$ cat config.mk
export PLATFORM = ihp-sg13g2
export DESIGN_NAME = mod_74x32_seq
export DESIGN_NICKNAME = d
export VERILOG_FILES = /design/src/rtl/mod_74x32_seq_pkg.sv /design/src/rtl/mod_74xx_delay.sv /design/src/rtl/mod_74x32_seq.sv
export SDC_FILE = /design/constraint.sdc
export NUM_CORES = 1
export LEC_CHECK = 0
export BUFFER_PORTS_ARGS = -buffer_cell sg13g2_buf_4
export CAP_MARGIN = 0
export CELL_PAD_IN_SITES_DETAIL_PLACEMENT = 0
export CELL_PAD_IN_SITES_GLOBAL_PLACEMENT = 1
export CORE_AREA = 20 20 83 86
export CTS_CLUSTER_DIAMETER = 100
export DETAILED_ROUTE_END_ITERATION = 8
export DIE_AREA = 0 0 103 106
export PLACE_DENSITY = 0.69
export SLEW_MARGIN = 40
export SYNTH_ARGS = -nofsm -noshare
export SYNTH_HDL_FRONTEND = slang
export SYNTH_SLANG_ARGS = --single-unit
$ cat constraint.sdc
create_clock -name CLK -period 0.8 [get_ports CLK]
set_input_delay 0.12 -clock CLK [delete_from_list [all_inputs] [get_ports CLK]]
set_output_delay 0.12 -clock CLK [all_outputs]
set_load 0.1 [all_outputs]
$ cat src/rtl/mod_74x32_seq_pkg.sv
// Shared types for the registered 74x32-style OR bank.
// Holds the output update mode encodings used by mod_74x32_seq.
package mod_74x32_seq_pkg;

  typedef enum logic [1:0] {
    MODE_PASS   = 2'b00,
    MODE_STICKY = 2'b01,
    MODE_HOLD   = 2'b10,
    MODE_RSVD   = 2'b11
  } mode_e;

endpackage

$ cat src/rtl/mod_74xx_delay.sv
// WIDTH x STAGES enabled delay line with asynchronous active-low reset.
// Reusable by the registered gate models; requires STAGES >= 1.
module mod_74xx_delay #(
  parameter int WIDTH  = 4,
  parameter int STAGES = 1
) (
  input  logic             clk_i,
  input  logic             rst_ni,
  input  logic             en_i,
  input  logic [WIDTH-1:0] d_i,
  output logic [WIDTH-1:0] q_o
);

  logic [WIDTH-1:0] stage_q [STAGES];

  // All stages shift together on enabled edges and hold otherwise
  always_ff @(posedge clk_i or negedge rst_ni) begin
    if (!rst_ni) begin
      for (int s = 0; s < STAGES; s++) stage_q[s] <= '0;
    end else if (en_i) begin
      stage_q[0] <= d_i;
      for (int s = 1; s < STAGES; s++) stage_q[s] <= stage_q[s-1];
    end
  end

  assign q_o = stage_q[STAGES-1];

endmodule

$ cat src/rtl/mod_74x32_seq.sv
// Clocked OR gate bank with pipeline delay, pass/sticky/hold output modes and a rising-edge event counter.
// Optional NOR input selected by defining MOD_74X32_SEQ_NOR_EN.
module mod_74x32_seq
  import mod_74x32_seq_pkg::*;
#(
  parameter int CHANNELS    = 4,
  parameter int PIPE_STAGES = 1,
  parameter int CNT_W       = 8
) (
  input  logic                CLK,
  input  logic                RST_N,
  input  logic [0:CHANNELS-1] A,
  input  logic [0:CHANNELS-1] B,
  input  logic                EN,
  input  logic [1:0]          MODE,
`ifdef MOD_74X32_SEQ_NOR_EN
  input  logic                NOR,
`endif
  input  logic                CLR,
  output logic [0:CHANNELS-1] Y,
  output logic                Y_VALID,
  output logic [CNT_W-1:0]    EVT_CNT
);

  localparam int FILL_W = $clog2(PIPE_STAGES + 1);
  localparam logic [FILL_W-1:0] FILL_MAX = FILL_W'(PIPE_STAGES);

  logic [0:CHANNELS-1] gate;
  logic [0:CHANNELS-1] lastStage;
  logic [0:CHANNELS-1] y_q, y_d;
  logic                prevAny_q, prevAny_d;
  logic [CNT_W-1:0]    evtCnt_q, evtCnt_d;
  logic [FILL_W-1:0]   fill_q, fill_d;
  logic                anyY;

`ifdef MOD_74X32_SEQ_NOR_EN
  assign gate = NOR ? ~(A | B) : (A | B);
`else
  assign gate = A | B;
`endif

  // The Y register is the final stage, so the delay line only covers the stages before it
  generate
    if (PIPE_STAGES > 1) begin : gDelay
      mod_74xx_delay #(
        .WIDTH (CHANNELS),
        .STAGES(PIPE_STAGES - 1)
      ) uDelay (
        .clk_i (CLK),
        .rst_ni(RST_N),
        .en_i  (EN),
        .d_i   (gate),
        .q_o   (lastStage)
      );
    end else begin : gDirect
      assign lastStage = gate;
    end
  endgenerate

  assign anyY = |y_q;

  always_comb begin
    y_d       = y_q;
    prevAny_d = anyY;
    evtCnt_d  = evtCnt_q;
    fill_d    = fill_q;

    if (EN && (fill_q != FILL_MAX)) fill_d = fill_q + 1'b1;

    if (CLR) begin
      y_d = '0;
    end else if (EN) begin
      case (mode_e'(MODE))
        MODE_STICKY: y_d = y_q | lastStage;
        MODE_HOLD:   y_d = y_q;
        default:     y_d = lastStage;
      endcase
    end

    // CLR beats a coincident rising edge; the count saturates rather than wrapping
    if (CLR) begin
      evtCnt_d  = '0;
      prevAny_d = 1'b0;
    end else if (anyY && !prevAny_q && (evtCnt_q != '1)) begin
      evtCnt_d = evtCnt_q + 1'b1;
    end
  end

  always_ff @(posedge CLK or negedge RST_N) begin
    if (!RST_N) begin
      y_q       <= '0;
      prevAny_q <= 1'b0;
      evtCnt_q  <= '0;
      fill_q    <= '0;
    end else begin
      y_q       <= y_d;
      prevAny_q <= prevAny_d;
      evtCnt_q  <= evtCnt_d;
      fill_q    <= fill_d;
    end
  end

  assign Y       = y_q;
  assign Y_VALID = (fill_q == FILL_MAX);
  assign EVT_CNT = evtCnt_q;

endmodule

[Yosys cells after proc, flatten, opt, wreduce, memory -nomap -nowiden]
Cells that the tools add are included.
Word-level totals
  register bits: 14
  latch bits: 0
  memory bits (writable): 0
  memory bits (read-only): 0
  input port bits: 14
  output and inout port bits: 13
  word-level logic and storage cells: 27
  memories kept: 0
Cells by class
  add/sub/neg operators: 2
  multiply operators: 0
  divide/modulo/power cells: 0
  $lt $le $gt $ge: 0
  equal/unequal tests: 4
  shift-type cells: 0
  multiplexer cells: 6
  bitwise operators: 3
  reductions and logical operators: 8
Operator list (count)
  $mux W8: 2
  $add A8 B1 Y8 const B: 1
  $mux W4: 2
  $ne A8 B8 Y1 const B: 1
  $or A4 B4 Y4: 2
  $pmux W4 S2: 1
  $reduce_bool A2 Y1: 2
  $reduce_or A4 Y1: 1
  $logic_and A1 B1 Y1: 3
  $eq A2 B1 Y1 const B: 1
  $eq A2 B2 Y1 const B: 1
  $ne A2 B2 Y1 const B: 1
  $reduce_and A2 Y1: 1
  $add A1 B1 Y1 const B: 1
  $logic_not A1 Y1: 1
  $mux W1: 1
  $not A1 Y1: 1

[Longest topological paths before layout]
Gate-level depths: netlist (run 1).
  depth in word-level cells: 5
  gate-level depth with buffers: 4
  depth with buffers taken out: 4

[Worst setup path before layout (run 1)]
No wires, ideal clock.
  path type: register -> register
  start point: reg evtCnt_q[0], in the netlist EVT_CNT[0]
  end point: reg evtCnt_q[6], in the netlist EVT_CNT[6]
  library setup time: 0.122 ns
  arrival: 1.080 ns
  required time: 0.678 ns
  path slack: -0.401 ns
  cell stages (with the launch flop): 5
  buffers on the path: 0
  clock period less this slack: 1.201 ns
  path through: dfrbpq_1 -> nand2b_1 -> nor4_1 -> and3_1 -> nor3_1
On the way
  cells in the longest elaborated chain, start to end: 3
  elaborated cells on any way between the ends: 6
  classes of those cells: 1 x add/sub; 1 x eq/ne; 2 x mux; 2 x reduce/logical
Ends and longest elaborated chain
  from (decl): line mod_74x32_seq.sv:32  | logic [CNT_W-1:0] evtCnt_q, evtCnt_d;
  from (signal assigned): line mod_74x32_seq.sv:98  | evtCnt_q <= evtCnt_d;
  $add A8 B1 Y8 or $ne A8 B8 Y1 (tied branches): line mod_74x32_seq.sv:85, mod_74x32_seq.sv:84
  $mux W8 or $logic_and A1 B1 Y1 (tied branches): line mod_74x32_seq.sv:84  | end else if (anyY && !prevAny_q && (evtCnt_q != '1)) begin
  $mux W8 or $reduce_bool A2 Y1 (tied branches)
Parallel ways exist; a longest one is shown, timed or not. The select of a mux whose other input is x is not followed.
A chain may end at the register's enable or synchronous reset.

[Worst setup path in the final report (run 1)]
  start point: reg prevAny_q
  end point: reg evtCnt_q[6], in the netlist EVT_CNT[6]
On the way
  cells in the longest elaborated chain, start to end: 4
Ends and longest elaborated chain
  from (decl): line mod_74x32_seq.sv:31  | logic prevAny_q, prevAny_d;
  from (signal assigned): line mod_74x32_seq.sv:97  | prevAny_q <= prevAny_d;
  $logic_not A1 Y1: line mod_74x32_seq.sv:84
  $logic_and A1 B1 Y1 (2 in series): line mod_74x32_seq.sv:84
  $reduce_bool A2 Y1 (no line)
No other way between the ends.

==> results.toml, run 1 <==
[timing]
rsz0062_at_grt = "yes"
hold_viol_final = 0
tns_ps = -498
drv_fanout = 0
period_minus_slack_ps = 906
setup_ws_ps = -106
hold_slack_ps = 101
fin_crit_sh = 1.13
relSlewSlack = 0.927
worst_slew_pin_slew_ps = 183
skew_ps = 8.07
setup_violations = 8
maxSlewViolCount = 0
fmax_ghz = 1.10

[clock_network]
cts_buffer_depth = 2
clk_latency_ps = 170
cts_tree = "built"
root_buffer = "buf_2"
cts_sinks = 14
clk_pin_slew_ps = 80
cts_max_level = 1
holdBufCountCts = 0
cts_buffers = 3

[route]
dr.first_iter.drc_count = 18
first_pass_iters = 4
drc = 0
wire_per_inst_um = 22.9
vias_per_cell = 5.28
antenna_left = 0
wl_mm = 2.90
vias = 671

[logic_synthesis]
synthCells = 73
syn_area_per_cell_um2 = 17.0
ys_warn_count = 1
ys_seq_area_frac = 0.553
synth_largest_area_cell = "dfrbpq_1"
ys_top_cells_by_area = "dfrbpq_1 55%, nor2_1 7.6%, a21oi_1 5.1%, nand2_1 3.5%, nor3_1 2.9%"
ys_ff_latch = 14
ys.flop_type = "dfrbpq_1"
yosysMostFrequentCell = "dfrbpq_1"
synth_nets = 87
yosys-top-cells-count = "14 x dfrbpq_1, 13 x nor2_1, 7 x a21oi_1"
yosysUniqueCellTypes = 22
synth_top_area_share = 0.553
synth_area_um2 = 1240

[floorplanning]
core_area_um2 = 3770
start_util = 0.328
nWellTaps = 0
fp-row-count = 16
die_h_um = 106
die_x_um = 103
pin_count = 27
dieArea_um2 = 10900

[job]
maxCapViolations = 0

[critical_path]
crit_arrival_ps = 970
crit_type = "flip-flop to flip-flop"
crit_required_ps = 870
setup.worst_path.end_class = "flip-flop"
rr_worst_depth = 5
cp-start-kind = "flip-flop"
worstPathMaxFanout = 4

[status]
status = "finished with violations"
violations = "negative setup slack"

[power_and_ir_drop]
power.density_nw_per_um2 = 789
p_leak_nw = 126
ir_worst_vdd_v = 0.00533

[global_route]
overflow = 0
grt_pass1_vias = 682
grt_usage = 0.0383
grt_max_degree = 9
grt_pass1_wl_mm = 4.54
antenna_found_initial = 0

[layout]
syn2layout_area_growth_pct = 58.7
drive_gt1_frac = 0.449
nets = 142
instances_no_fill = 127
fillers = 229
num_antenna_cells = 0

[place]
dpl.hpwl_mm = 2.31
post-place-ws_ps = -79.7
gp_congestion = 0.521
io_buffers = 26
placed_cells = 118

[min_path]
hp-class = "primary input to flip-flop"
hold-path-cell-count = 2
[per-stage QoR]
step	instance area (um^2)	power, mW	util
global route	1970	1.61	0.521
floorplan	1270	1.19	-
global placement	1790	1.31	0.473
detailed placement	1790	1.32	0.473
CTS	1870	1.54	0.496
finish	1970	1.55	0.521
[report_power, final]
group          total (mW)  internal, mW  switching (mW)
logic               0.329         0.132           0.197
registers           0.996         0.983          0.0129
clock network       0.226        0.0894           0.136
[cell families (layout without fill, tap and decap cells)]
family,count (synthesis),count (layout),share of synthesized area
compound gates,13,13,0.104
xor+xnor,1,1,0.0117
buf+inv,5,59,0.0293
flops,14,14,0.553
simple gates,40,40,0.302
[path summary, 6_finish.rpt]
kind	to	from	slack, ps
max reg2reg	EVT_CNT[6]	prevAny_q	-110
min reg2reg	Y_VALID	Y_VALID	330
min	prevAny_q	CLR	100
min in group asynchronous	EVT_CNT[4]	RST_N	150
max in group asynchronous	Y[3]	RST_N	440
max	EVT_CNT[6]	prevAny_q	-110
[repair_timing]
| action | CTS | global route |
|---|---|---|
| gates resized for setup | 4 | 13 |
| setup buffers | 4 | 3 |
| pin swaps | 8 | 6 |
| cloned | 0 | 0 |
| setup endpoints to repair | 9 | 16 |
[critical path, cell delays in order, from the launching register on]
cell	delay (ps)
dfrbpq_1	200
nand2b_2	120
buf_2	90
nor4_2	180
and3_1	170
nor3_1	40
[area by class of cell]
| cell class | instances | area [um^2] | share of cell area |
|---|---|---|---|
| clock buffers | 4 | 34.5 | 0.0175 |
| repair buffers | 51 | 642 | 0.327 |
| inverters | 4 | 21.8 | 0.0111 |
| flip-flops and latches | 14 | 708 | 0.360 |
| multi-input cells | 54 | 561 | 0.285 |
[routing by layer]
layer / track usage / wire, um / vias to the layer above
Metal5: 0 / 0 / -
Metal3: 0.0625 / 1350 / 10
Metal2: 0.0956 / 1520 / 285
Metal1: - / - / 376
Metal4: 0 / 34 / 0
[registers in the layout, summed over array words and instances, names as in the netlist]
signal	flops
EVT_CNT	8
Y	4
Y_VALID	1
prevAny_q	1
[cell usage in the layout (no fill, tap or decap)]
| master | n |
|---|---|
| a21oi_1 | 6 |
| a21oi_2 | 1 |
| a221oi_1 | 2 |
| and3_1 | 2 |
| and4_1 | 1 |
| buf_1 | 20 |
| buf_2 | 9 |
| buf_4 | 18 |
| buf_8 | 8 |
| dfrbpq_1 | 2 |
| dfrbpq_2 | 12 |
| inv_1 | 4 |
| nand2_1 | 6 |
| nand2b_1 | 2 |
| nand2b_2 | 1 |
| nand3_1 | 2 |
| nand3b_1 | 1 |
| nand4_1 | 1 |
| nor2_1 | 11 |
| nor2_2 | 2 |
| nor2b_1 | 1 |
| nor3_1 | 2 |
| nor3_2 | 3 |
| nor4_2 | 2 |
| o21ai_1 | 4 |
| or2_1 | 2 |
| or3_2 | 1 |
| xnor2_1 | 1 |
No activity file was read; power rests on OpenSTA's default activity.
==> run 2: changes to the inputs <==
--- a/config.mk
+++ b/config.mk
@@ -15,3 +15,4 @@
 export DIE_AREA = 0 0 103 106
-export PLACE_DENSITY = 0.69
+export PLACE_DENSITY = 0.73
+export SKIP_CTS_REPAIR_TIMING = 1
 export SLEW_MARGIN = 40
==> constraint.sdc (replaced) <==
create_clock -name CLK -period 0.8 [get_ports CLK]
set_input_delay 0.08 -clock CLK [delete_from_list [all_inputs] [get_ports CLK]]
set_output_delay 0.08 -clock CLK [all_outputs]
set_load 0.1 [all_outputs]
==> run 2 against run 1 <==
  * The run still ends with negative setup slack unresolved
  * Highest routed layer unchanged
  * Clock skew shrank 4.2 ps
  * Wire length shrank 3.0%
  * Largest cell class unchanged
  * Critical path depth fell by 1
  * Fmax is 1.8% higher
  * Largest power group unchanged
  * Sequential power about the same
==> results.toml, run 2 (synthesized netlist as in run 1, its figures left out) <==
[status]
status = "finished with violations"
violations = "negative setup slack"

[global_route]
grt.metal4_usage = 0
grt_max_degree = 9
grtUsagemetal3 = 0.0632
grt_pass1_vias = 706
antenna_found_initial = 0
grt_usage = 0.0389
busiest_layer = "Metal2"
grt_pass1_wl_mm = 4.62
metal2_usage = 0.0975
overflow = 0

[clock_network]
cts_buffer_depth = 2
root_buffer = "buf_2"
cts_tree = "built"
cts_max_level = 1
cts_sinks = 14
clk_latency_ps = 180
cts_buffers = 3
clk_pin_slew_ps = 80

[min_path]
min_to = "EVT_CNT[7]"
hp-class = "primary input to flip-flop"
hold-path-cell-count = 2
hold_start = "CLR"

[critical_path]
rr_worst_depth = 4
crit_type = "flip-flop to flip-flop"
worstPathMaxFanout = 6
r2r-end = "EVT_CNT[5]"
cpLargestDelayFamily = "simple AND/OR/NAND/NOR gates"
max_stage_delay_ps = 210
cp-start-kind = "flip-flop"
r2r-start = "prevAny_q"
crit_required_ps = 850
cp_num_buf_inv = 0
setup.worst_path.end_class = "flip-flop"
crit_arrival_ps = 940
r2r_slack_ps = -90
cp_cell_sequence = "nand2b_2 > nor3_2 > nand2b_1 > a221oi_1"
critical_path.slowest_cell = "nor3_2"

[route]
drc = 0
antenna_left = 0
vias = 663
wire_per_inst_um = 22.9
vias_per_cell = 5.39
wl_mm = 2.82
first_pass_iters = 2
dr.first_iter.drc_count = 32

[power_and_ir_drop]
seqPwrFrac = 0.656
p_sw_mw = 0.343
p_leak_nw = 129
p_clk_frac = 0.142
p_int_mw = 1.18
swShare = 0.226
ir_worst_vdd_v = 0.00553
power.density_nw_per_um2 = 800
combPwrFrac = 0.203
power.total_mw = 1.52

[floorplanning]
start_util = 0.328
dieArea_um2 = 10900
core_area_um2 = 3770
nWellTaps = 0
pin_count = 27
die_x_um = 103
fp-row-count = 16
die_h_um = 106

[layout]
syn2layout_area_growth_pct = 53.1
largest_register_ffs = 8
drive_gt1_frac = 0.439
fillers = 226
layout_commonest_cell = "buf_4"
final_cell_mix = "24 x buf_4, 19 x buf_1, 13 x nor2_1"
nets = 139
multiInputGateArea_um2 = 566
fin_util = 0.503
num_antenna_cells = 0
seq_area_um2 = 708

[place]
dpl.hpwl_mm = 2.27
gp_congestion = 0.537
io_buffers = 26

[timing]
skew_ps = 3.89
setup_violations = 8
worst_slew_pin_slew_ps = 205
fin_crit_sh = 1.11
period_minus_slack_ps = 890
maxSlewViolCount = 0
fmax_ghz = 1.12
relSlewSlack = 0.918
rsz0062_at_grt = "yes"
drv_fanout = 0
setup_ws_ps = -89.7
hold_viol_final = 0

[job]
maxCapViolations = 0
-- run 2: changes by cell type in the layout (fill, tap and decap cells not counted) --
cell	before	now
nor2_1	11	13
buf_2	9	5
nor3_1	2	1
buf_8	8	3
nor2_2	2	0
a21oi_1	6	5
nor3_2	3	4
a21oi_2	1	2
buf_1	20	19
buf_4	18	24
-- run 2: worst max path at each step --
stage | from | to | slack, ps | cells after the start
floorplan | Y[0] | EVT_CNT[2] | -200 | 4
global placement | prevAny_q | EVT_CNT[4] | -40 | 4
detailed placement | Y[3] | EVT_CNT[5] | -80 | 5
CTS | Y[3] | EVT_CNT[5] | -110 | 5
global route | prevAny_q | EVT_CNT[5] | -150 | 4
finish | prevAny_q | EVT_CNT[5] | -90 | 4
-- run 2: worst register-to-register path: cells and delay by family, from the launching register on --
family	cells	stage delay, ps
simple gates	3	440
flops	1	190
compound gates	1	140
-- run 2: through the flow --
step | hold WS (ps) | worst slack [ps] | setup TNS, ps | cells | instance area, um^2
after floorplan | 177 | -200 | -1410 | 73 | 1270
final | 33.3 | -89.7 | -383 | 123 | 1900
after detailed placement | 228 | -78.1 | -286 | 116 | 1770
after CTS | 28.8 | -106 | -482 | 119 | 1800
after global placement | 227 | -38.5 | -101 | 116 | 1770
after global routing | 20.7 | -151 | -932 | 123 | 1900
-- run 2: routing by layer --
layer	vias to the layer above	wire length [um]
Metal5	-	0
Metal4	0	23
Metal3	8	1320
Metal2	289	1470
Metal1	366	-
-- run 2: power groups by stage --
| stage | Sequential (mW) | Clock (mW) | Combinational [mW] |
|---|---|---|---|
| final | 0.996 | 0.215 | 0.308 |
| after detailed placement | 1.02 | 0 | 0.298 |
| after global routing | 0.995 | 0.242 | 0.330 |
| after floorplan | 1.13 | 0 | 0.0599 |
| after CTS | 0.995 | 0.224 | 0.298 |
| after global placement | 1.02 | 0 | 0.295 |
-- run 2: layout make-up --
class,instances,area share
flip-flops and latches,14,0.373
inverters,4,0.0115
clock buffers,3,0.0143
repair buffers,48,0.303
multi-input cells,54,0.298
==> run 3: changes to the inputs <==
--- a/constraint.sdc
+++ b/constraint.sdc
@@ -3,2 +3,2 @@
 set_output_delay 0.08 -clock CLK [all_outputs]
-set_load 0.1 [all_outputs]
+set_load 0.01 [all_outputs]
==> run 3 against run 2 <==
  * Fmax is 1.9% lower
  * Critical path depth is 1 higher
  * Sequential share of layout area is 0.35 points higher
  * Sequential cell count stayed put
  * Global-route usage hardly changed
  * Worst setup slack worse by 17 ps
  * Largest cell class unchanged
  * Clock power is 5% higher
  * The run still ends with negative setup slack unresolved
  * Final area is 3.0% lower
==> results.toml, run 3 (synthesized netlist as in run 1, its figures left out) <==
[power_and_ir_drop]
ir_worst_vdd_v = 0.00603
power.density_nw_per_um2 = 769
p_leak_nw = 131

[clock_network]
cts_buffers = 3
clk_latency_ps = 180
cts_sinks = 14
cts_tree = "built"
root_buffer = "buf_2"
cts_buffer_depth = 2
cts_max_level = 1
clk_pin_slew_ps = 80

[floorplanning]
die_h_um = 106
die_x_um = 103
nWellTaps = 0
fp-row-count = 16
dieArea_um2 = 10900
pin_count = 27
core_area_um2 = 3770
start_util = 0.328

[place]
gp_congestion = 0.529
post-place-ws_ps = -107
dpl.hpwl_mm = 2.42
io_buffers = 26

[critical_path]
crit_required_ps = 830
r2r_slack_ps = -110
setup.worst_path.end_class = "flip-flop"
crit_type = "flip-flop to flip-flop"
worstPathMaxFanout = 6
cp-start-kind = "flip-flop"
crit_arrival_ps = 940

[route]
first_pass_iters = 4
drc = 0
vias = 678
wire_per_inst_um = 23.4
dr.first_iter.drc_count = 31
antenna_left = 0
wl_mm = 2.90
vias_per_cell = 5.47

[global_route]
grt_pass1_wl_mm = 4.67
grt_usage = 0.0391
grt_max_degree = 9
overflow = 0
grt_pass1_vias = 674
antenna_found_initial = 0

[layout]
num_antenna_cells = 0
syn2layout_area_growth_pct = 48.6
nets = 139
layout_commonest_cell = "buf_4"
drive_gt1_frac = 0.363
largest_register_ffs = 8
final_cell_mix = "26 x buf_4, 19 x buf_1, 12 x nor2_1"

[timing]
period_minus_slack_ps = 907
hold_viol_final = 0
tns_ps = -558
fmax_ghz = 1.10
fin_crit_sh = 1.13
relSlewSlack = 0.921
maxSlewViolCount = 0
worst_slew_pin_slew_ps = 199
setup_ws_ps = -107
skew_ps = 5.44
setup_violations = 8
drv_fanout = 0
rsz0062_at_grt = "yes"

[status]
status = "finished with violations"
violations = "negative setup slack"

[min_path]
hp-class = "primary input to flip-flop"

[job]
maxCapViolations = 0
-- run 3: cell types whose count changed in the layout (fill, tap and decap cells not counted), sizes merged --
cell	previous run	this run
buf	51	52
-- run 3: final timing paths --
check,from,end,cells past startpoint
min reg2reg,Y_VALID,Y_VALID,1
min in group asynchronous,RST_N,Y[2],1
max,Y[2],EVT_CNT[5],5
max in group asynchronous,RST_N,EVT_CNT[2],2
min,CLR,prevAny_q,2
max reg2reg,Y[2],EVT_CNT[5],5
-- run 3: per-stage QoR --
stage	power (mW)	utilization	hold slack [ps]	std cells	instance area [um^2]
after detailed placement	1.21	0.470	224	120	1770
after floorplan	1.08	-	177	73	1240
after global routing	1.47	0.488	34.8	124	1840
after global placement	1.20	0.470	223	120	1770
after CTS	1.42	0.479	33.3	124	1810
final	1.42	0.488	36.2	124	1840
-- run 3: worst max-delay path, stage by stage (launching register included) --
cell and delay (ps):
dfrbpq_2 210, nor4_2 50, buf_2 90, nor3_2 160
nand2b_1 100, a221oi_1 160
-- run 3: layer usage --
layer / wire length (um) / GRT usage
Metal2: 1460 / 0.101
Metal3: 1380 / 0.0612
Metal4: 55 / 0
Metal5: 0 / 0
-- run 3: area by class of cell --
class	instances	area, um^2
clock buffer	4	34.5
sequential	14	693
fill	227	1930
timing repair buffer	48	544
inverter	4	21.8
multi-input combinational	54	548
-- run 3: report_power, final --
group	internal (mW)	switching [mW]
Clock	0.0894	0.136
Combinational	0.112	0.0877
Sequential	0.980	0.0124
Total	1.18	0.236
